**src/rtl/prbs_gen_chk_pkg.sv**
```systemverilog
// prbs_pkg: shared types, constants and the LFSR step function for prbs_gen_chk.
// Provides the checker state enum, the default feedback mask and lfsr_adv().
// No ports; imported by lfsr_advance and prbs_gen_chk.
package prbs_pkg;

  typedef enum logic [1:0] {
    SEARCH = 2'd0,
    VERIFY = 2'd1,
    LOCKED = 2'd2
  } chk_state_e;

  localparam logic [15:0] PRBS_DEF_TAPS = 16'h002D;
  localparam int          PRBS_MAX_W    = 64;

  // Applies 'steps' Fibonacci steps to a 'width'-bit state held in the low
  // bits of a 64-bit word. The loop has a fixed bound so it unrolls cleanly;
  // only the first 'steps' iterations do anything.
  function automatic logic [63:0] lfsr_adv(input logic [63:0] state,
                                           input logic [63:0] taps,
                                           input int          steps,
                                           input int          width);
    logic [63:0] s;
    logic        fb;
    s = state;
    for (int i = 0; i < PRBS_MAX_W; i++) begin
      if (i < steps) begin
        fb = ^(s & taps);
        s  = (s >> 1) | (fb ? (64'd1 << (width - 1)) : 64'd0);
      end
    end
    return s;
  endfunction

endpackage

```
**src/rtl/prbs_gen_chk_lfsr_advance.sv**
```systemverilog
// lfsr_advance: combinational STEP-fold advance of a WIDTH-bit Fibonacci LFSR.
// Ports: din (current state), dout (state after STEP single steps).
// Zero latency; no flow control.
module lfsr_advance
  import prbs_pkg::*;
#(
  parameter int               WIDTH = 16,
  parameter logic [WIDTH-1:0] TAPS  = WIDTH'(PRBS_DEF_TAPS),
  parameter int               STEP  = 16
) (
  input  logic [WIDTH-1:0] din,
  output logic [WIDTH-1:0] dout
);

  assign dout = WIDTH'(lfsr_adv(64'(din), 64'(TAPS), STEP, WIDTH));

endmodule

```
**config.mk**
```make
export PLATFORM = asap7
export DESIGN_NAME = lfsr_advance
export DESIGN_NICKNAME = d
export VERILOG_FILES = /design/src/rtl/prbs_gen_chk_pkg.sv /design/src/rtl/prbs_gen_chk_lfsr_advance.sv
export SDC_FILE = /design/constraint.sdc
export NUM_CORES = 1
export LEC_CHECK = 0
export ABC_AREA = 0
export BUFFER_PORTS_ARGS = -buffer_cell BUFx4_ASAP7_75t_R
export CAP_MARGIN = 10
export CORE_AREA = 1 1 5.1 5.3
export CORNER = WC
export DETAILED_ROUTE_END_ITERATION = 16
export DIE_AREA = 0 0 6.1 6.3
export MAX_ROUTING_LAYER = M5
export PLACE_DENSITY = 0.71
export SLEW_MARGIN = 20
export SYNTH_ARGS = -nofsm -noshare
export SYNTH_HDL_FRONTEND = slang
export SYNTH_SLANG_ARGS = --single-unit
```
**constraint.sdc**
```tcl
# times in ps, capacitances in fF
create_clock -name vclk -period 340
set_input_delay 51 -clock vclk [all_inputs]
set_output_delay 51 -clock vclk [all_outputs]
set_load 1 [all_outputs]
```
==> results of run 1 <==
## power groups by stage
stage,combinational (uW),clock [uW],sequential [uW]
floorplan,33.1,0,0
global placement,63.4,0,0
detailed placement,63.8,0,0
CTS,67.0,0,0
global route,69.4,0,0
finish,66.7,0,0
## Yosys cell counts (all sizes together)
cell / count
XNOR2: 28
INV: 1
XOR2: 9
## logic make-up after synthesis
kind of cell	count (synthesis)	synth area share
XOR/XNOR	37	0.9929
buffers and inverters	1	0.007143
## final timing paths
path                start       end  slack (ps)  depth (start not counted)
setup / recovery   din[5]  dout[13]          -3                          6
hold / removal    din[13]  dout[13]         200                          4
## routing by layer
layer  global-route usage  part of all wire  routed length, microns
M2                0.08016              0.29                      39
M3                0.09520              0.50                      67
M4                0.01376              0.13                      18
M5                0.01415             0.074                      10
M6                      -                 0                       0
M7                      -                 0                       0
## timing repair
action	4_1_cts	5_1_grt
pin swaps	14	13
endpoints found under the setup margin	7	5
resized for setup	18	3
setup buffers	2	1
## final cells by class
cell class,count,area share
Inverter,1,0.003713
Multi-Input combinational cell,37,0.5161
Timing Repair Buffer,43,0.4059
Tap cell,30,0.07426
## metrics by stage
step | utilization | power, uW
after floorplan | - | 33.10
after global placement | 0.6622 | 63.36
after detailed placement | 0.6622 | 63.85
after CTS | 0.7093 | 66.95
after global routing | 0.7182 | 69.44
final | 0.7182 | 66.75
## critical path: stages
cell and delay [ps]:
BUFx12f 17, XNOR2x2 53, XNOR2x2 50, XNOR2x2 58, XNOR2x1 32, BUFx4f 30
==> summary.txt, run 1 <==
Finish
  • Area delta synth->final: 92.37%
  • Commonest non-fill, non-tap cells in the layout: 21 x XNOR2x2, 20 x BUFx4, 10 x BUFx2
  • Share of cells above drive strength 1: 0.8642
  • Finished Layout Cells: 111
  • Commonest non-fill, non-tap cell in the layout: XNOR2x2
  • Multi-input gate area: 6.080 sq um
  • FFs & Latches: 0
  • # clk buffers: 0
  • Final net count: 99
  • Inserted Diodes: 0
  • Post-route cell area: 11.78 sq um
  • Fillers: 90
  • Sequential cell area: 0 sq um

Setup path
  • CP Class: input pin to output pin
  • Crit-path max FO: 3
  • CP arrival: 292 ps
  • Type of origin of the critical path: input pin
  • Critical path capture point type: output pin
  • Req. time, crit path: 289 ps

Timing
  • Final setup violation count: 2
  • Unrepaired setup endpoints after global routing: yes
  • PnR worst setup slack: -2.657 ps
  • Final period utilization: 1.008
  • Sum of negative setup slack: -2.673 ps
  • Fmax: 2918 MHz
  • Hold WS: 199.6 ps
  • Final Critical Period: 342.7 ps
  • Final hold violation count: 0
  • Worst Tran Pin Value: 56.03 ps
  • Slew HR: 0.8249
  • Slew Limit Fails: 0

Die
  • I/O pins: 32
  • FP Rows: 15
  • Die X: 6.100 microns
  • Initial core utilization: 0.3734
  • Die Height: 6.300 microns
  • Die area: 38.43 sq um
  • CORE AREA: 16.40 sq um

Power and ir drop
  • Seq pwr share: 0
  • Leak: 0.1416 uW
  • PD cells: 5666 mW/mm^2
  • Clk pwr share: 0
  • NetSw: 21.08 uW
  • Comb power frac: 1.000
  • Int Power: 45.52 uW
  • Maximum vdd drop: 1983 uV
  • Net switching fraction of the power: 0.3158

Placement
  • Placed cells: 108
  • Dpl ws: -32.01 ps
  • GP Congestion: 0.5088
  • Dpl cell area: 10.86 sq um
  • IO Port Bufs: 32
  • Post-DP HPWL: 131 microns

Synth
  • Avg Cell Area, Syn: 0.1612 sq um
  • Mapped Nets: 54
  • Post-synth top area share: 0.5500
  • Yosys warning total: 1
  • Sequential share of the synthesized area: 0
  • Post-Syn Area: 6.124 sq um
  • Area leader, netlist: XNOR2x2
  • Syn Inst Count: 38
  • Yosys cell types: 5
  • Top cells by area, synth: XNOR2x2 55%, XNOR2x1 20%, XOR2x2 16%

Routing
  • Wire per inst: 1.216 microns
  • Detailed-route via count: 475
  • Routed Antenna Nets: 0
  • Drt total wl: 135 microns
  • DRC: 0
  • Via/cell ratio: 4.279
  • DR pass1 iterations: 1
  • DR iter-0 viols: 0

GRT
  • Overflow after GRT: 0
  • GRT Util Overall: 0.05510
  • Vias in the first global route: 501
  • Global-route wire length before repair: 214 microns
  • Largest net degree at the start of global routing: 4

Flow run
  • Maxcap violations: 0

Hold path
  • Min-delay worst type: input pin to output pin

Status
  • Status: complete, but fails checks
  • Failing checks: setup timing

Clocking
  • Post-CTS Hold Buffers: 0
No activity file was read; power rests on OpenSTA's default activity.
==> inputs of run 2 (changes only) <==
==> constraint.sdc (replaced) <==
# times in ps, capacitances in fF
create_clock -name vclk -period 340
set_input_delay 85 -clock vclk [all_inputs]
set_output_delay 85 -clock vclk [all_outputs]
set_load 1 [all_outputs]
==> summary.txt, run 2 (synthesis gave the netlist of run 1 again) <==
Status
  • Status: complete, but fails checks
  • Failing checks: setup timing

Finish
  • FFs & Latches: 0
  • Area delta synth->final: 126.9%
  • Share of cells above drive strength 1: 0.8851
  • Layout Utilization: 0.8471
  • Inserted Diodes: 0
  • Commonest non-fill, non-tap cells in the layout: 21 x XNOR2x2, 17 x BUFx6f, 9 x BUFx4f
  • # clk buffers: 0
  • Sequential cell area: 0 sq um
  • Commonest non-fill, non-tap cell in the layout: XNOR2x2
  • Final net count: 105

Routing
  • DRC: 0
  • Wire per inst: 1.393 microns
  • M2 Wirelength: 46 microns
  • DR iter-0 viols: 0
  • M3 wire len: 88 microns
  • Via/cell ratio: 4.385
  • DR pass1 iterations: 1
  • Drt total wl: 163 microns
  • Routed Antenna Nets: 0
  • Routed length on M4: 13 microns
  • Detailed-route via count: 513

Timing
  • Final period utilization: 1.216
  • Slew Limit Fails: 0
  • Slew HR: 0.8072
  • Fmax: 2419 MHz
  • Unrepaired setup endpoints after global routing: yes
  • Worst Tran Pin Value: 61.70 ps
  • Final hold violation count: 0
  • Final Critical Period: 413.4 ps
  • PnR worst setup slack: -73.39 ps
  • Final setup violation count: 15
  • Hold WS: 271.4 ps

Flow run
  • Maxcap violations: 0

Die
  • Initial core utilization: 0.3734
  • Die Height: 6.300 microns
  • Die X: 6.100 microns
  • I/O pins: 32
  • CORE AREA: 16.40 sq um
  • FP Rows: 15
  • Die area: 38.43 sq um

Hold path
  • Hold path startpoint: din[13]
  • Min-delay worst type: input pin to output pin
  • Hold Crit Depth: 4
  • Hold endpoint: dout[13]

Setup path
  • Type of origin of the critical path: input pin
  • Critical path capture point type: output pin
  • Req. time, crit path: 255 ps
  • CP Class: input pin to output pin
  • CP arrival: 328 ps
  • Crit-path max FO: 3

GRT
  • Largest net degree at the start of global routing: 4
  • Global-route wire length before repair: 262 microns
  • GRT Util Overall: 0.06984
  • Overflow after GRT: 0
  • Vias in the first global route: 556

Placement
  • Post-DP HPWL: 132.9 microns
  • GP Congestion: 0.5117
  • IO Port Bufs: 32

Power and ir drop
  • Leak: 0.1902 uW
  • PD cells: 5672 mW/mm^2
  • Maximum vdd drop: 2114 uV

Clocking
  • Post-CTS Hold Buffers: 0
[run 2: layout make-up]
cell class	instances	area [sq um]
fill	74	2.508
timing repair buffer	49	6.882
multi-input combinational	37	6.080
tap	30	0.8748
inverter	1	0.05832
[run 2: worst max path at each step]
stage               slack, ps    from       end
finish                    -73  din[5]  dout[13]
global placement          -98  din[5]  dout[13]
detailed placement       -101  din[5]  dout[13]
floorplan                 -19  din[2]  dout[13]
global route              -80  din[5]  dout[13]
CTS                       -75  din[5]  dout[13]
[run 2: critical path, stage by stage]
cell and delay [ps]:
BUFx12f 18, XNOR2x2 53, XNOR2x2 50, XNOR2x2 58
XNOR2x1 33, BUFx4f 30
[run 2: where the power goes]
group	total [uW]	internal, uW	leakage (uW)	switching, uW
Clock	0	0	0	0
Combinational	78.8	54.5	0.190	24.1
Sequential	0	0	0	0
Total	78.8	54.5	0.190	24.1
[run 2: timing repair]
action                                  CTS  global route
endpoints found under the setup margin   16            16
setup buffers                             2             4
resized for setup                        73             2
pin swaps                                32            18
[run 2: through the flow]
| stage | instance area (sq um) | power [uW] | setup TNS (ps) | instances | setup slack (ps) |
|---|---|---|---|---|---|
| 2_1_floorplan | 6.124 | 33.12 | -67.89 | 38 | -18.92 |
| 3_3_place_gp | 11.14 | 63.99 | -914.4 | 112 | -98.21 |
| 3_5_place_dp | 11.14 | 64.60 | -934.8 | 112 | -101.3 |
| 4_1_cts | 13.66 | 78.00 | -454.9 | 114 | -75.44 |
| 5_1_grt | 13.89 | 81.70 | -545.0 | 117 | -80.05 |
| 6_report | 13.89 | 78.81 | -480.1 | 117 | -73.39 |
[run 2: metal layers]
| metal | GRT usage | part of all wire |
|---|---|---|
| M2 | 0.09128 | 0.28 |
| M3 | 0.1253 | 0.54 |
| M4 | 0.01491 | 0.080 |
| M5 | 0.02503 | 0.092 |
| M6 | - | 0 |
| M7 | - | 0 |
==> inputs of run 3 (changes only) <==
--- a/config.mk
+++ b/config.mk
@@ -14,6 +14,7 @@
 export DIE_AREA = 0 0 6.1 6.3
 export MAX_ROUTING_LAYER = M5
 export PLACE_DENSITY = 0.71
+export REMOVE_ABC_BUFFERS = 1
 export SLEW_MARGIN = 20
 export SYNTH_ARGS = -nofsm -noshare
 export SYNTH_HDL_FRONTEND = slang
==> summary.txt, run 3 (synthesis gave the netlist of run 1 again) <==
Setup path
  • Type of origin of the critical path: input pin
  • Crit-path max FO: 3
  • Most used cell, CP: XNOR2x2
  • CP Class: input pin to output pin
  • CP arrival: 326 ps
  • CP Cell Sequence: BUFx12f -> XNOR2x2 -> XNOR2x2 -> XNOR2x2 -> XNOR2x1 -> BUFx4f
  • Critical path capture point type: output pin
  • Slowest CP cell: XNOR2x2
  • Max incr delay on CP: 58 ps
  • Req. time, crit path: 255 ps

Power and ir drop
  • PD cells: 5652 mW/mm^2
  • Int Power: 52.93 uW
  • Maximum vdd drop: 1981 uV
  • Clk pwr share: 0
  • Seq pwr share: 0
  • Comb power frac: 1.000
  • NetSw: 23.20 uW
  • Total Power: 76.31 uW
  • Leak: 0.1827 uW
  • Net switching fraction of the power: 0.3040

Routing
  • Detailed-route via count: 477
  • Via/cell ratio: 4.184
  • Routed Antenna Nets: 0
  • DR iter-0 viols: 2
  • Drt total wl: 164 microns
  • DRC: 0
  • Wire per inst: 1.439 microns
  • DR pass1 iterations: 2

Timing
  • Final period utilization: 1.208
  • Worst Tran Pin Value: 55.80 ps
  • Slew HR: 0.8256
  • Final Critical Period: 410.6 ps
  • Slew Limit Fails: 0
  • Fmax: 2436 MHz
  • Final setup violation count: 13
  • Unrepaired setup endpoints after global routing: yes
  • Final hold violation count: 0
  • PnR worst setup slack: -70.59 ps

Flow run
  • Maxcap violations: 0

Finish
  • Commonest non-fill, non-tap cell in the layout: XNOR2x2
  • FFs & Latches: 0
  • Layout Utilization: 0.8231
  • Fillers: 70
  • Commonest non-fill, non-tap cells in the layout: 21 x XNOR2x2, 17 x BUFx6f, 10 x BUFx4f
  • Finished Layout Cells: 114
  • # clk buffers: 0
  • Share of cells above drive strength 1: 0.8810
  • Area delta synth->final: 120.5%
  • Inserted Diodes: 0
  • Final net count: 102
  • Sequential cell area: 0 sq um

Hold path
  • Min-delay worst type: input pin to output pin

Placement
  • IO Port Bufs: 32
  • Placed cells: 110
  • GP Congestion: 0.5101
  • Dpl ws: -100.9 ps

Die
  • Initial core utilization: 0.3734
  • Die area: 38.43 sq um
  • Die Height: 6.300 microns
  • CORE AREA: 16.40 sq um
  • I/O pins: 32
  • Die X: 6.100 microns
  • FP Rows: 15

GRT
  • GRT Util Overall: 0.07230
  • Global-route wire length before repair: 263 microns
  • Largest net degree at the start of global routing: 4
  • Overflow after GRT: 0
  • Vias in the first global route: 507

Status
  • Status: complete, but fails checks
  • Failing checks: setup timing

Clocking
  • Post-CTS Hold Buffers: 0
==> run 3: cell count changes in the layout (fill, tap and decap cells not counted) <==
cell / change
BUFx3: -2
BUFx12f: -1
BUFx2: -1
BUFx4f: +1
==> run 3: stage by stage <==
stage | cell area [sq um] | hold WS, ps | setup TNS (ps)
floorplan | 6.124 | 206.4 | -68.57
global placement | 10.99 | 273.6 | -897.2
detailed placement | 10.99 | 273.2 | -912.4
CTS | 13.33 | 268.2 | -442.5
global route | 13.50 | 269.5 | -514.2
finish | 13.50 | 267.1 | -455.4
==> run 3: power by group through the flow <==
| stage | Clock (uW) | Sequential (uW) | Combinational (uW) |
|---|---|---|---|
| 6_report | 0 | 0 | 76.3 |
| 5_1_grt | 0 | 0 | 79.1 |
| 4_1_cts | 0 | 0 | 75.8 |
| 3_5_place_dp | 0 | 0 | 63.8 |
| 3_3_place_gp | 0 | 0 | 63.5 |
| 2_1_floorplan | 0 | 0 | 33.1 |
==> run 3: final timing paths <==
kind  cells past startpoint     from        to  slack, ps
max                       6   din[5]  dout[13]        -71
min                       4  din[13]  dout[13]        267
==> run 3: cell type report <==
class | instances | area, sq um | area share
Timing Repair Buffer | 46 | 6.488 | 0.4806
Multi-Input combinational cell | 37 | 6.080 | 0.4503
Tap cell | 30 | 0.8748 | 0.06479
Inverter | 1 | 0.05832 | 0.004320
==> run 3: timing repair <==
item | CTS | global route
setup endpoints to repair | 16 | 14
pin swaps | 32 | 18
setup buffers | 3 | 2
gates resized for setup | 67 | 4
==> run 3: routing by layer <==
| metal | wire (microns) | global-route usage |
|---|---|---|
| M2 | 46 | 0.09724 |
| M3 | 91 | 0.1359 |
| M4 | 15 | 0.01606 |
| M5 | 10 | 0.01415 |
| M6 | 0 | - |
| M7 | 0 | - |
==> run 3: worst max-delay path: cells and delay by family <==
kind | cells | cell delay [ps]
XOR/XNOR | 4 | 193
buffers and inverters | 2 | 47
